## src/rtl/decoder_seq_if.sv

```systemverilog
// Request/decode bus for decoder_seq: 3-bit code request, mask/scan controls and
// the eight one-hot decoded lines with handshake status.
interface decoder_seq_if;
    logic A0;
    logic A1;
    logic A2;
    logic valid;
    logic ready;
    logic EN;
    logic SCAN;
    logic D0;
    logic D1;
    logic D2;
    logic D3;
    logic D4;
    logic D5;
    logic D6;
    logic D7;
    logic busy;

    modport master (
        output A0, A1, A2, valid, EN, SCAN,
        input  ready, busy, D0, D1, D2, D3, D4, D5, D6, D7
    );

    modport slave (
        input  A0, A1, A2, valid, EN, SCAN,
        output ready, busy, D0, D1, D2, D3, D4, D5, D6, D7
    );
endinterface

```

## src/rtl/decoder_seq.sv

```systemverilog
// Registered 3-to-8 one-hot decoder with per-request pulse stretching and an
// auto-scan mode that walks D0..D7 in fixed-width slots.
module decoder_seq #(
    parameter int unsigned HOLD_CYCLES = 4
) (
    input  logic          clk,
    input  logic          rst_n,
    decoder_seq_if.slave  dec_io
);

    localparam int unsigned CODE_W = 3;
    localparam int unsigned CNT_W  = 8;
    localparam int unsigned OUT_W  = 8;
    localparam logic [CNT_W-1:0] CNT_RELOAD = CNT_W'(HOLD_CYCLES - 1);

    typedef enum logic [1:0] {
        ST_IDLE = 2'd0,
        ST_HOLD = 2'd1,
        ST_SCAN = 2'd2
    } state_e;

    state_e              state_q, state_d;
    logic [CODE_W-1:0]   code_q,  code_d;
    logic [CNT_W-1:0]    cnt_q,   cnt_d;
    logic [CODE_W-1:0]   idx_q,   idx_d;
    logic [OUT_W-1:0]    d_q,     d_d;

    logic [CODE_W-1:0]   code_in;
    logic [CODE_W-1:0]   idx_next;
    logic                accept;
    logic                ready_int;

    function automatic logic [OUT_W-1:0] one_hot(input logic [CODE_W-1:0] c);
        one_hot = OUT_W'(1) << c;
    endfunction

    // EN only gates what is shown; sequencing ignores it.
    function automatic logic [OUT_W-1:0] masked(input logic en, input logic [OUT_W-1:0] v);
        masked = en ? v : '0;
    endfunction

    assign code_in   = {dec_io.A2, dec_io.A1, dec_io.A0};
    assign idx_next  = idx_q + CODE_W'(1);
    assign ready_int = (state_q == ST_IDLE);
    assign accept    = dec_io.valid & ready_int;

    always_ff @(posedge clk) begin
        if (!rst_n) begin
            state_q <= ST_IDLE;
            code_q  <= '0;
            cnt_q   <= '0;
            idx_q   <= '0;
            d_q     <= '0;
        end else begin
            state_q <= state_d;
            code_q  <= code_d;
            cnt_q   <= cnt_d;
            idx_q   <= idx_d;
            d_q     <= d_d;
        end
    end

    always_comb begin
        state_d = state_q;
        code_d  = code_q;
        cnt_d   = cnt_q;
        idx_d   = idx_q;
        d_d     = d_q;

        unique case (state_q)
            ST_IDLE: begin
                d_d = '0;
                if (accept) begin
                    code_d  = code_in;
                    d_d     = masked(dec_io.EN, one_hot(code_in));
                    cnt_d   = CNT_RELOAD;
                    state_d = ST_HOLD;
                end else if (dec_io.SCAN) begin
                    idx_d   = '0;
                    d_d     = masked(dec_io.EN, one_hot('0));
                    cnt_d   = CNT_RELOAD;
                    state_d = ST_SCAN;
                end
            end

            ST_HOLD: begin
                if (cnt_q != '0) begin
                    cnt_d = cnt_q - CNT_W'(1);
                    d_d   = masked(dec_io.EN, one_hot(code_q));
                end else begin
                    d_d     = '0;
                    state_d = ST_IDLE;
                end
            end

            ST_SCAN: begin
                if (cnt_q != '0) begin
                    cnt_d = cnt_q - CNT_W'(1);
                    d_d   = masked(dec_io.EN, one_hot(idx_q));
                end else if (dec_io.SCAN) begin
                    // Slot end with scan still requested: advance and reload, no gap.
                    idx_d = idx_next;
                    d_d   = masked(dec_io.EN, one_hot(idx_next));
                    cnt_d = CNT_RELOAD;
                end else begin
                    idx_d   = '0;
                    d_d     = '0;
                    state_d = ST_IDLE;
                end
            end

            default: begin
                d_d     = '0;
                state_d = ST_IDLE;
            end
        endcase
    end

    assign dec_io.ready = ready_int;
    assign dec_io.busy  = ~ready_int;
    assign dec_io.D0    = d_q[0];
    assign dec_io.D1    = d_q[1];
    assign dec_io.D2    = d_q[2];
    assign dec_io.D3    = d_q[3];
    assign dec_io.D4    = d_q[4];
    assign dec_io.D5    = d_q[5];
    assign dec_io.D6    = d_q[6];
    assign dec_io.D7    = d_q[7];

endmodule
```

## src/flat_wrapper.sv

```systemverilog
// flat-port wrapper written by rule: the top's interface ports become plain ports
module decoder_seq_flat 
#(
    parameter int unsigned HOLD_CYCLES = 4
)
  (clk, rst_n, dec_io_A0, dec_io_A1, dec_io_A2, dec_io_valid, dec_io_EN, dec_io_SCAN, dec_io_ready, dec_io_busy, dec_io_D0, dec_io_D1, dec_io_D2, dec_io_D3, dec_io_D4, dec_io_D5, dec_io_D6, dec_io_D7);
  decoder_seq_if dec_io_i ();
  input  logic clk;
  input  logic rst_n;
  input wire logic [$bits(dec_io_i.A0)-1:0] dec_io_A0;
  input wire logic [$bits(dec_io_i.A1)-1:0] dec_io_A1;
  input wire logic [$bits(dec_io_i.A2)-1:0] dec_io_A2;
  input wire logic [$bits(dec_io_i.valid)-1:0] dec_io_valid;
  input wire logic [$bits(dec_io_i.EN)-1:0] dec_io_EN;
  input wire logic [$bits(dec_io_i.SCAN)-1:0] dec_io_SCAN;
  output wire logic [$bits(dec_io_i.ready)-1:0] dec_io_ready;
  output wire logic [$bits(dec_io_i.busy)-1:0] dec_io_busy;
  output wire logic [$bits(dec_io_i.D0)-1:0] dec_io_D0;
  output wire logic [$bits(dec_io_i.D1)-1:0] dec_io_D1;
  output wire logic [$bits(dec_io_i.D2)-1:0] dec_io_D2;
  output wire logic [$bits(dec_io_i.D3)-1:0] dec_io_D3;
  output wire logic [$bits(dec_io_i.D4)-1:0] dec_io_D4;
  output wire logic [$bits(dec_io_i.D5)-1:0] dec_io_D5;
  output wire logic [$bits(dec_io_i.D6)-1:0] dec_io_D6;
  output wire logic [$bits(dec_io_i.D7)-1:0] dec_io_D7;
  assign dec_io_i.A0 = dec_io_A0;
  assign dec_io_i.A1 = dec_io_A1;
  assign dec_io_i.A2 = dec_io_A2;
  assign dec_io_i.valid = dec_io_valid;
  assign dec_io_i.EN = dec_io_EN;
  assign dec_io_i.SCAN = dec_io_SCAN;
  assign dec_io_ready = dec_io_i.ready;
  assign dec_io_busy = dec_io_i.busy;
  assign dec_io_D0 = dec_io_i.D0;
  assign dec_io_D1 = dec_io_i.D1;
  assign dec_io_D2 = dec_io_i.D2;
  assign dec_io_D3 = dec_io_i.D3;
  assign dec_io_D4 = dec_io_i.D4;
  assign dec_io_D5 = dec_io_i.D5;
  assign dec_io_D6 = dec_io_i.D6;
  assign dec_io_D7 = dec_io_i.D7;
  decoder_seq #(.HOLD_CYCLES(HOLD_CYCLES)) u_core (.clk(clk), .rst_n(rst_n), .dec_io(dec_io_i));
endmodule
```

## config.mk

```make
export PLATFORM = asap7
export DESIGN_NAME = decoder_seq_flat
export DESIGN_NICKNAME = d
export VERILOG_FILES = /design/src/rtl/decoder_seq_if.sv /design/src/rtl/decoder_seq.sv /design/src/flat_wrapper.sv
export SDC_FILE = /design/constraint.sdc
export NUM_CORES = 1
export LEC_CHECK = 0
export BUFFER_PORTS_ARGS = -buffer_cell BUFx2_ASAP7_75t_R
export CAP_MARGIN = 20
export CELL_PAD_IN_SITES_DETAIL_PLACEMENT = 2
export CELL_PAD_IN_SITES_GLOBAL_PLACEMENT = 2
export CORE_ASPECT_RATIO = 1.5
export CORE_UTILIZATION = 38
export CORNER = TC
export CTS_CLUSTER_DIAMETER = 25
export CTS_CLUSTER_SIZE = 10
export DETAILED_ROUTE_END_ITERATION = 16
export PLACE_DENSITY_LB_ADDON = 0.05
export SETUP_SLACK_MARGIN = 30.0
export SKIP_CTS_REPAIR_TIMING = 1
export SLEW_MARGIN = 20
export SYNTH_ARGS = -nofsm -noshare
export SYNTH_HDL_FRONTEND = slang
export SYNTH_SLANG_ARGS = --single-unit
```

## constraint.sdc

```tcl
# times in ps, capacitances in fF
create_clock -name clk -period 310 [get_ports clk]
set_input_delay 31 -clock clk [delete_from_list [all_inputs] [get_ports clk]]
set_output_delay 31 -clock clk [all_outputs]
set_load 1 [all_outputs]
```

==> impl_metrics.json, run 1 <==
{
  "outcome": "finished clean",
  "avgRoutedWirePerCell_um": 2.01,
  "criticalPathCategory": "register to register",
  "detailroute.via_count": 1726,
  "htreeDepth": 1,
  "design.die.area_um2": 95.5,
  "finalCriticalPeriod_ps": 267,
  "detail_route.first_pass.iterations": 2,
  "route.final.wire_length_um": 544,
  "grt_setup_unrepaired": "false",
  "post-route-util": 0.447,
  "cts_tree": "done",
  "layout.nets": 212,
  "numCtsBuffers": 3,
  "placeableCoreArea_um2": 57.5,
  "crit_fanout": 12,
  "synthDominantAreaCellType": "DFFHQNx1_ASAP7_75t_R",
  "hold_path_class": "input port to register",
  "chipWidth_um": 8.32,
  "synth_net_count": 196,
  "clk_transition_reported_paths_ps": 45,
  "clock_sinks": 24,
  "dp.cells": 267,
  "p_total_mw": 0.220,
  "fin_crit_sh": 0.861,
  "synthDistinctLibCells": 33,
  "hpwlAfterDp_um": 435,
  "syn_area_per_cell_um2": 0.121,
  "num_io_pins": 18,
  "hold_path_startpoint": "rst_n",
  "core.rowCount": 34,
  "grt-ovfl-total": 0,
  "final_max_slew_viol_count": 0,
  "grt_use_total": 0.0721,
  "worstSkewPairLatency_ps": 52,
  "worst_slew_margin_rel": 0.758,
  "worstMarginPinSlew_ps": 77.5,
  "critPathCaptureType": "register",
  "numPortBuffers": 17,
  "worstPathArrival_ps": 310,
  "route.detailed.drc": 0,
  "synthesis.instances": 188,
  "root_buffer": "BUFx2_ASAP7_75t_R",
  "worstReg2RegStart": "u_core.cnt_q[3]",
  "power.density_cell_area_mw_per_mm2": 8540,
  "power.ir.vdd_worst_mv": 1.78,
  "report.final.hold_viol_count": 0,
  "crit_start": "u_core.cnt_q[3]",
  "number_of_max_cap_violations": 0,
  "setup_tns_ps": 0,
  "ys_seq_elements": 24,
  "wire_length_of_the_first_global_routing_pass_um": 877,
  "gpl.final_weighted_congestion": 0.497,
  "floorplan.initialDensity": 0.396,
  "max_clock_freq_mhz": 3750,
  "final_skew_ps": 5.95,
  "finish.cell_count_without_fillers": 271,
  "ratio_of_cells_with_drive_above_1_in_the_final_layout": 0.419,
  "area.growth.synth_to_final_pct": 12.9,
  "power_leakage_nw": 22.6,
  "drt.antenna.violating_nets": 0,
  "cts_max_path_buffers": 2,
  "first_iter_violations": 34,
  "area_after_detailed_placement_um2": 25.4,
  "fin_area_um2": 25.7,
  "seq_total_area_yosys": 0.307,
  "routed_via_density": 6.37,
  "netlist.area_leader.share": 0.307,
  "synth.cell_area_um2": 22.8,
  "antenna_cells": 0,
  "worstSetupStartpointType": "register",
  "synth_warnings": 1,
  "number_of_global_route_vias_before_repair": 1791,
  "die_y_um": 11.5,
  "ys_top_cells_by_area": "DFFHQNx1_ASAP7_75t_R 31%, OA21x2_ASAP7_75t_R 9.4%, AND3x1_ASAP7_75t_R 5.8%, OA211x2_ASAP7_75t_R 5.6%, INVx1_ASAP7_75t_R 5.2%",
  "setup_viol_count_final": 0,
  "largest_net_degree_at_the_start_of_global_routing": 18,
  "cp_data_required_time_ps": 353
}
## cell usage in the layout, fill, tap and decap left out, types with 3 or more instances in the layout
cell type              n
INVx1_ASAP7_75t_R     27
DFFHQNx1_ASAP7_75t_R  24
OA21x2_ASAP7_75t_R    21
BUFx2_ASAP7_75t_R     20
AND3x1_ASAP7_75t_R    15
AND2x2_ASAP7_75t_R    12
OA211x2_ASAP7_75t_R   11
NAND2x1_ASAP7_75t_R   10
AO21x1_ASAP7_75t_R     7
AND5x1_ASAP7_75t_R     6
AO32x1_ASAP7_75t_R     6
AND4x1_ASAP7_75t_R     5
BUFx3_ASAP7_75t_R      4
OR3x1_ASAP7_75t_R      3
OAI21x1_ASAP7_75t_R    3
AOI211x1_ASAP7_75t_R   3
XNOR2x2_ASAP7_75t_R    3
NOR2x1_ASAP7_75t_R     3
## final timing paths
check,end,slack (ps),cells after the start
min,u_core.state_q[0],10,2
max,u_core.cnt_q[6],43,5
min reg2reg,u_core.cnt_q[3],77,2
max reg2reg,u_core.cnt_q[6],43,5
## metrics by stage
| stage | worst slack, ps | hold WS, ps |
|---|---|---|
| after global routing | 30.6 | 10.1 |
| after detailed placement | 44.8 | 74.7 |
| after CTS | 42.3 | 10.6 |
| after global placement | 48.5 | 74.7 |
| final | 43.1 | 10.4 |
| after floorplan | 57.6 | 48.5 |
## kinds of logic (layout without fill, tap and decap cells)
| group | after synthesis | in the layout | share of synthesized area |
|---|---|---|---|
| AO/OA/AOI/OAI | 59 | 59 | 0.294 |
| XOR/XNOR | 5 | 5 | 0.0352 |
| buffers and inverters | 39 | 54 | 0.0973 |
| AND/OR/NAND/NOR | 61 | 61 | 0.266 |
| flip-flops | 24 | 24 | 0.307 |
## Yosys cell counts
cell type and count:
AO21x2_ASAP7_75t_R 1, AND3x4_ASAP7_75t_R 1, DFFHQNx1_ASAP7_75t_R 24, AOI211x1_ASAP7_75t_R 3
INVx1_ASAP7_75t_R 27, NAND2x2_ASAP7_75t_R 1, AO221x1_ASAP7_75t_R 2, OA21x2_ASAP7_75t_R 21
AO21x1_ASAP7_75t_R 7, INVx2_ASAP7_75t_R 2, XOR2x2_ASAP7_75t_R 2, NOR2x1_ASAP7_75t_R 3
OAI21x1_ASAP7_75t_R 3, AND3x1_ASAP7_75t_R 15, NAND2x1_ASAP7_75t_R 10, AO33x2_ASAP7_75t_R 1
OA211x2_ASAP7_75t_R 11, AO32x1_ASAP7_75t_R 6, BUFx2_ASAP7_75t_R 5, AOI21x1_ASAP7_75t_R 2
OR2x2_ASAP7_75t_R 1, OR4x1_ASAP7_75t_R 2, AND2x4_ASAP7_75t_R 1, OA22x2_ASAP7_75t_R 1
AND5x2_ASAP7_75t_R 1, AND2x2_ASAP7_75t_R 12, AO222x2_ASAP7_75t_R 1, AND4x1_ASAP7_75t_R 5
AND5x1_ASAP7_75t_R 6, XNOR2x2_ASAP7_75t_R 3, OR3x1_ASAP7_75t_R 3, BUFx3_ASAP7_75t_R 3
BUFx6f_ASAP7_75t_R 2
## final cells by class
| cell class | count | area [um^2] |
|---|---|---|
| Fill cell | 387 | 31.8 |
| Multi-Input combinational cell | 125 | 13.6 |
| Sequential cell | 24 | 7.00 |
| Tap cell | 68 | 1.98 |
| Timing Repair Buffer | 21 | 1.59 |
| Inverter | 29 | 1.30 |
| Clock buffer | 3 | 0.219 |
| Clock inverter | 1 | 0.0729 |
## state kept, by name, indices dropped and copies added, names as in the netlist
name	flops
u_core.idx_q	3
u_core.state_q	2
u_core.code_q	3
u_core.d_q	8
u_core.cnt_q	8
## worst max-delay path, cell delays in order (launching register included)
cell	delay, ps
DFFHQNx1_ASAP7_75t_R	74
AND5x2_ASAP7_75t_R	59
NAND2x2_ASAP7_75t_R	26
AO21x1_ASAP7_75t_R	38
NAND2x1_ASAP7_75t_R	28
OA211x2_ASAP7_75t_R	32
## per-layer routing
layer | GRT usage | routed length, um
M2 | 0.129 | 188
M3 | 0.181 | 323
M4 | 0.0155 | 22
M5 | 0.0158 | 9
M6 | 0 | 0
M7 | 0 | 0
## report_power, final
group | internal, mW | switching (mW) | leakage, nW
sequential | 0.0984 | 0.00509 | 5.32
clock | 0.0115 | 0.0315 | 0.281
combinational | 0.0322 | 0.0409 | 17.0
(Power assumes the default switching activity.)
==> run 2: changes to the inputs <==
--- a/config.mk
+++ b/config.mk
@@ -15,7 +15,7 @@
 export CTS_CLUSTER_DIAMETER = 25
 export CTS_CLUSTER_SIZE = 10
 export DETAILED_ROUTE_END_ITERATION = 16
-export PLACE_DENSITY_LB_ADDON = 0.05
+export PLACE_DENSITY = 0.8
 export SETUP_SLACK_MARGIN = 30.0
 export SKIP_CTS_REPAIR_TIMING = 1
 export SLEW_MARGIN = 20
==> impl_metrics.json, run 2 (synthesis results as in run 1) <==
{
  "outcome": "finished clean",
  "cts_tree": "done",
  "fin_crit_sh": 0.861,
  "hold_ws_ps": 9.77,
  "grt_busiest_layer": "M3",
  "worstReg2RegStart": "u_core.cnt_q[3]",
  "hold_path_class": "input port to register",
  "largest_net_degree_at_the_start_of_global_routing": 18,
  "avgRoutedWirePerCell_um": 2.03,
  "area.growth.synth_to_final_pct": 13.7,
  "final_skew_ps": 4.70,
  "power_leakage_nw": 23.0,
  "grt_setup_unrepaired": "false",
  "global_route_m2_utilization": 0.134,
  "placeableCoreArea_um2": 57.5,
  "layout.nets": 214,
  "clk_transition_reported_paths_ps": 45,
  "floorplan.initialDensity": 0.396,
  "setup_tns_ps": 0,
  "final_max_slew_viol_count": 0,
  "crit_fanout": 12,
  "mostFrequentLayoutCell": "INVx1_ASAP7_75t_R",
  "number_of_global_route_vias_before_repair": 1782,
  "num_io_pins": 18,
  "criticalPathCategory": "register to register",
  "multi_input_comb_area_um2": 13.6,
  "power.density_cell_area_mw_per_mm2": 8480,
  "ratio_of_cells_with_drive_above_1_in_the_final_layout": 0.424,
  "cp_data_required_time_ps": 351,
  "area_after_detailed_placement_um2": 25.4,
  "worstMarginPinSlew_ps": 80.8,
  "setup_viol_count_final": 0,
  "hold_crit_depth": 2,
  "report.final.hold_viol_count": 0,
  "use_m3": 0.189,
  "grt_use_total": 0.0748,
  "numCtsBuffers": 3,
  "antenna_cells": 0,
  "seq_area_um2": 7.00,
  "worstSetupStartpointType": "register",
  "reg_top3": "u_core.cnt_q: 8 flops, u_core.d_q: 8 flops",
  "worstPathArrival_ps": 308,
  "root_buffer": "BUFx2_ASAP7_75t_R",
  "finish.cell_count_without_fillers": 273,
  "p_total_mw": 0.220,
  "power.ir.vdd_worst_mv": 1.59,
  "worstSkewPairLatency_ps": 52,
  "wire_length_of_the_first_global_routing_pass_um": 906,
  "route.final.wire_length_um": 555,
  "grt-ovfl-total": 0,
  "gpl.final_weighted_congestion": 0.522,
  "die_y_um": 11.5,
  "hpwlAfterDp_um": 452,
  "placement.setup.worst_slack_ps": 44.9,
  "worstRegToRegCells": 5,
  "cts_max_path_buffers": 2,
  "numPortBuffers": 17,
  "design.die.area_um2": 95.5,
  "routed_via_density": 6.40,
  "drt.antenna.violating_nets": 0,
  "worstReg2RegEnd": "u_core.cnt_q[6]",
  "first_iter_violations": 41,
  "detail_route.first_pass.iterations": 4,
  "detailroute.via_count": 1746,
  "route.detailed.drc": 0,
  "chipWidth_um": 8.32,
  "fin_area_um2": 25.9,
  "finalCriticalPeriod_ps": 267,
  "worst_slew_margin_rel": 0.747,
  "critPathCaptureType": "register",
  "highest_count_cells_in_the_layout_ignoring_fill_and_taps": "27 x INVx1_ASAP7_75t_R, 24 x DFFHQNx1_ASAP7_75t_R, 21 x OA21x2_ASAP7_75t_R, 20 x BUFx2_ASAP7_75t_R, 15 x AND3x1_ASAP7_75t_R",
  "clock_sinks": 24,
  "hold-path-endpoint": "u_core.state_q[0]",
  "dp.cells": 267,
  "post-route-util": 0.450,
  "max_clock_freq_mhz": 3750,
  "final.setup.worst_slack_ps": 43.2,
  "regToRegSetupSlack_ps": 43,
  "core.rowCount": 34,
  "htreeDepth": 1,
  "grt.m4_usage": 0.0128,
  "filler_cell_count": 389,
  "hold_path_startpoint": "rst_n",
  "number_of_max_cap_violations": 0
}
==> run 2: worst max path at each step <==
stage                     from  slack, ps  cells past startpoint         endpoint
2_1_floorplan  u_core.cnt_q[1]         58                      5    u_core.d_q[3]
3_3_place_gp   u_core.cnt_q[3]         50                      5  u_core.cnt_q[6]
3_5_place_dp   u_core.cnt_q[3]         45                      5  u_core.cnt_q[6]
4_1_cts        u_core.cnt_q[3]         40                      5  u_core.cnt_q[6]
5_1_grt        u_core.cnt_q[3]         32                      5  u_core.cnt_q[7]
6_report       u_core.cnt_q[3]         43                      5  u_core.cnt_q[6]
==> run 2: final cells by class <==
class                           count  area share
Sequential cell                    24       0.270
Inverter                           29      0.0501
Clock inverter                      1     0.00282
Clock buffer                        3     0.00845
Tap cell                           68      0.0766
Multi-Input combinational cell    125       0.524
Timing Repair Buffer               23      0.0681
==> run 2: power by group <==
part	leakage, nW	internal (mW)	switching [mW]
sequential	5.32	0.0984	0.00514
combinational	17.4	0.0330	0.0410
clock	0.281	0.0115	0.0307
==> run 2: metal layers <==
| layer | wire length [um] | vias to the layer above |
|---|---|---|
| M4 | 20 | 9 |
| M1 | - | 708 |
| M6 | 0 | 0 |
| M3 | 334 | 60 |
| M5 | 13 | 0 |
| M2 | 186 | 969 |
| M7 | 0 | - |
==> run 2: worst max-delay path, cell delays in order, from the launching register on <==
cell and delay (ps):
DFFHQNx1_ASAP7_75t_R 72, AND5x2_ASAP7_75t_R 58, NAND2x2_ASAP7_75t_R 26, AO21x1_ASAP7_75t_R 38
NAND2x1_ASAP7_75t_R 28, OA211x2_ASAP7_75t_R 32
==> run 3: changes to the inputs <==
==> constraint.sdc (replaced) <==
# times in ps, capacitances in fF
create_clock -name clk -period 267 [get_ports clk]
set_input_delay 26.7 -clock clk [delete_from_list [all_inputs] [get_ports clk]]
set_output_delay 26.7 -clock clk [all_outputs]
set_load 1 [all_outputs]
==> impl_metrics.json, run 3 (synthesis results as in run 1) <==
{
  "chipWidth_um": 8.32,
  "filler_cell_count": 406,
  "regToRegSetupSlack_ps": 12,
  "power.ir.vdd_worst_mv": 1.83,
  "finalCriticalPeriod_ps": 255,
  "cts_max_path_buffers": 2,
  "first_iter_violations": 18,
  "clock_sinks": 24,
  "mostFrequentLayoutCell": "INVx1_ASAP7_75t_R",
  "grt_setup_unrepaired": "true",
  "dp.cells": 272,
  "worstPathArrival_ps": 308,
  "root_buffer": "BUFx2_ASAP7_75t_R",
  "criticalPathCategory": "register to register",
  "design.die.area_um2": 95.5,
  "worstSkewPairLatency_ps": 53,
  "floorplan.initialDensity": 0.396,
  "power_leakage_nw": 27.5,
  "path_delay_family": "simple AND/OR/NAND/NOR gates",
  "drt.antenna.violating_nets": 0,
  "avgRoutedWirePerCell_um": 2.26,
  "hpwlAfterDp_um": 481,
  "core.rowCount": 34,
  "final_max_slew_viol_count": 0,
  "final_skew_ps": 7.10,
  "grt-ovfl-total": 0,
  "layout.nets": 236,
  "antenna_cells": 0,
  "power.density_cell_area_mw_per_mm2": 10000,
  "numPortBuffers": 17,
  "placement.setup.worst_slack_ps": 11.1,
  "numCtsBuffers": 3,
  "die_y_um": 11.5,
  "sum_of_m3_wire_segment_lengths_after_detailed_routing_um": 422,
  "htreeDepth": 1,
  "cts_tree": "done",
  "report.final.hold_viol_count": 0,
  "area.growth.synth_to_final_pct": 25.5,
  "worstSetupStartpointType": "register",
  "number_of_global_route_vias_before_repair": 1893,
  "hold_ws_ps": 4.49,
  "ratio_of_cells_with_drive_above_1_in_the_final_layout": 0.520,
  "worst_slew_margin_rel": 0.817,
  "worstMarginPinSlew_ps": 58.6,
  "finish.cell_count_without_fillers": 295,
  "outcome": "finished clean",
  "clk_transition_reported_paths_ps": 47,
  "route.final.wire_length_um": 668,
  "routed-wl-m4_um": 31,
  "routed_via_density": 6.51,
  "critical-path-slowest-cell": "DFFHQNx1_ASAP7_75t_R",
  "hold_path_class": "input port to register",
  "num_io_pins": 18,
  "reg_top3": "u_core.cnt_q: 8 flops, u_core.d_q: 8 flops",
  "wirelength_m2_um": 199,
  "final.setup.worst_slack_ps": 11.7,
  "fin_crit_sh": 0.956,
  "route.detailed.drc": 0,
  "max_clock_freq_mhz": 3920,
  "gpl.final_weighted_congestion": 0.509,
  "highest_count_cells_in_the_layout_ignoring_fill_and_taps": "26 x INVx1_ASAP7_75t_R, 24 x DFFHQNx1_ASAP7_75t_R, 23 x BUFx3_ASAP7_75t_R, 21 x OA21x2_ASAP7_75t_R, 21 x BUFx2_ASAP7_75t_R",
  "setup_tns_ps": 0,
  "worst_path_largest_cell_delay_ps": 69,
  "placeableCoreArea_um2": 57.5,
  "grt_use_total": 0.0767,
  "cp_data_required_time_ps": 319,
  "crit_buf_inv": 1,
  "post-route-util": 0.497,
  "wire_length_of_the_first_global_routing_pass_um": 924,
  "worstPathCellList": "AND5x2 > NAND2x2 > BUFx3 > AND2x4 > AO222x2 > OA21x2",
  "detail_route.first_pass.iterations": 4,
  "setup_viol_count_final": 0,
  "detailroute.via_count": 1920,
  "critPathCaptureType": "register",
  "largest_net_degree_at_the_start_of_global_routing": 18,
  "number_of_max_cap_violations": 0,
  "crit_fanout": 7
}
run 3: cell types whose count changed in the layout (fill, tap and decap cells not counted), moves of 2 or more:
cell	change
AND3x1_ASAP7_75t_R	-4
BUFx6f_ASAP7_75t_R	+4
BUFx3_ASAP7_75t_R	+17
AND3x2_ASAP7_75t_R	+2
NAND2x2_ASAP7_75t_R	+2
AND3x4_ASAP7_75t_R	+2
NAND2x1_ASAP7_75t_R	-2
run 3: layout make-up:
class                      count  area, um^2  share of cell area
sequential                    24        7.00               0.245
timing repair buffer          45        3.91               0.137
inverter                      29        1.33              0.0464
tap                           68        1.98              0.0694
multi-input combinational    125        14.0               0.491
clock buffer                   4       0.335              0.0117
run 3: path summary, 6_finish.rpt:
| check | cells after the start | end | start |
|---|---|---|---|
| setup / recovery | 6 | u_core.d_q[1] | u_core.cnt_q[2] |
| setup reg to reg | 6 | u_core.d_q[1] | u_core.cnt_q[2] |
| hold / removal | 2 | u_core.state_q[0] | rst_n |
| hold reg to reg | 2 | u_core.cnt_q[7] | u_core.cnt_q[7] |
run 3: worst register-to-register path, stage delays in order (launching register included):
cell	delay [ps]
DFFHQNx1_ASAP7_75t_R	69
AND5x2_ASAP7_75t_R	56
NAND2x2_ASAP7_75t_R	24
BUFx3_ASAP7_75t_R	24
AND2x4_ASAP7_75t_R	19
AO222x2_ASAP7_75t_R	38
OA21x2_ASAP7_75t_R	24
run 3: layer usage:
layer,GRT usage,up-vias,part of all wire
M1,-,752,-
M2,0.124,1055,0.30
M3,0.203,89,0.63
M4,0.0146,24,0.046
M5,0.0193,0,0.022
M6,0,0,0
M7,0,-,0
run 3: power by group:
| part | switching [mW] | internal (mW) | leakage [nW] |
|---|---|---|---|
| logic | 0.0569 | 0.0560 | 21.8 |
| registers | 0.00657 | 0.114 | 5.32 |
| clock network | 0.0344 | 0.0185 | 0.341 |
run 3: stage by stage:
step	cell area, um^2	power, mW
global placement	25.9	0.211
floorplan	22.8	0.199
detailed placement	25.9	0.214
CTS	26.3	0.262
global route	28.6	0.294
finish	28.6	0.287
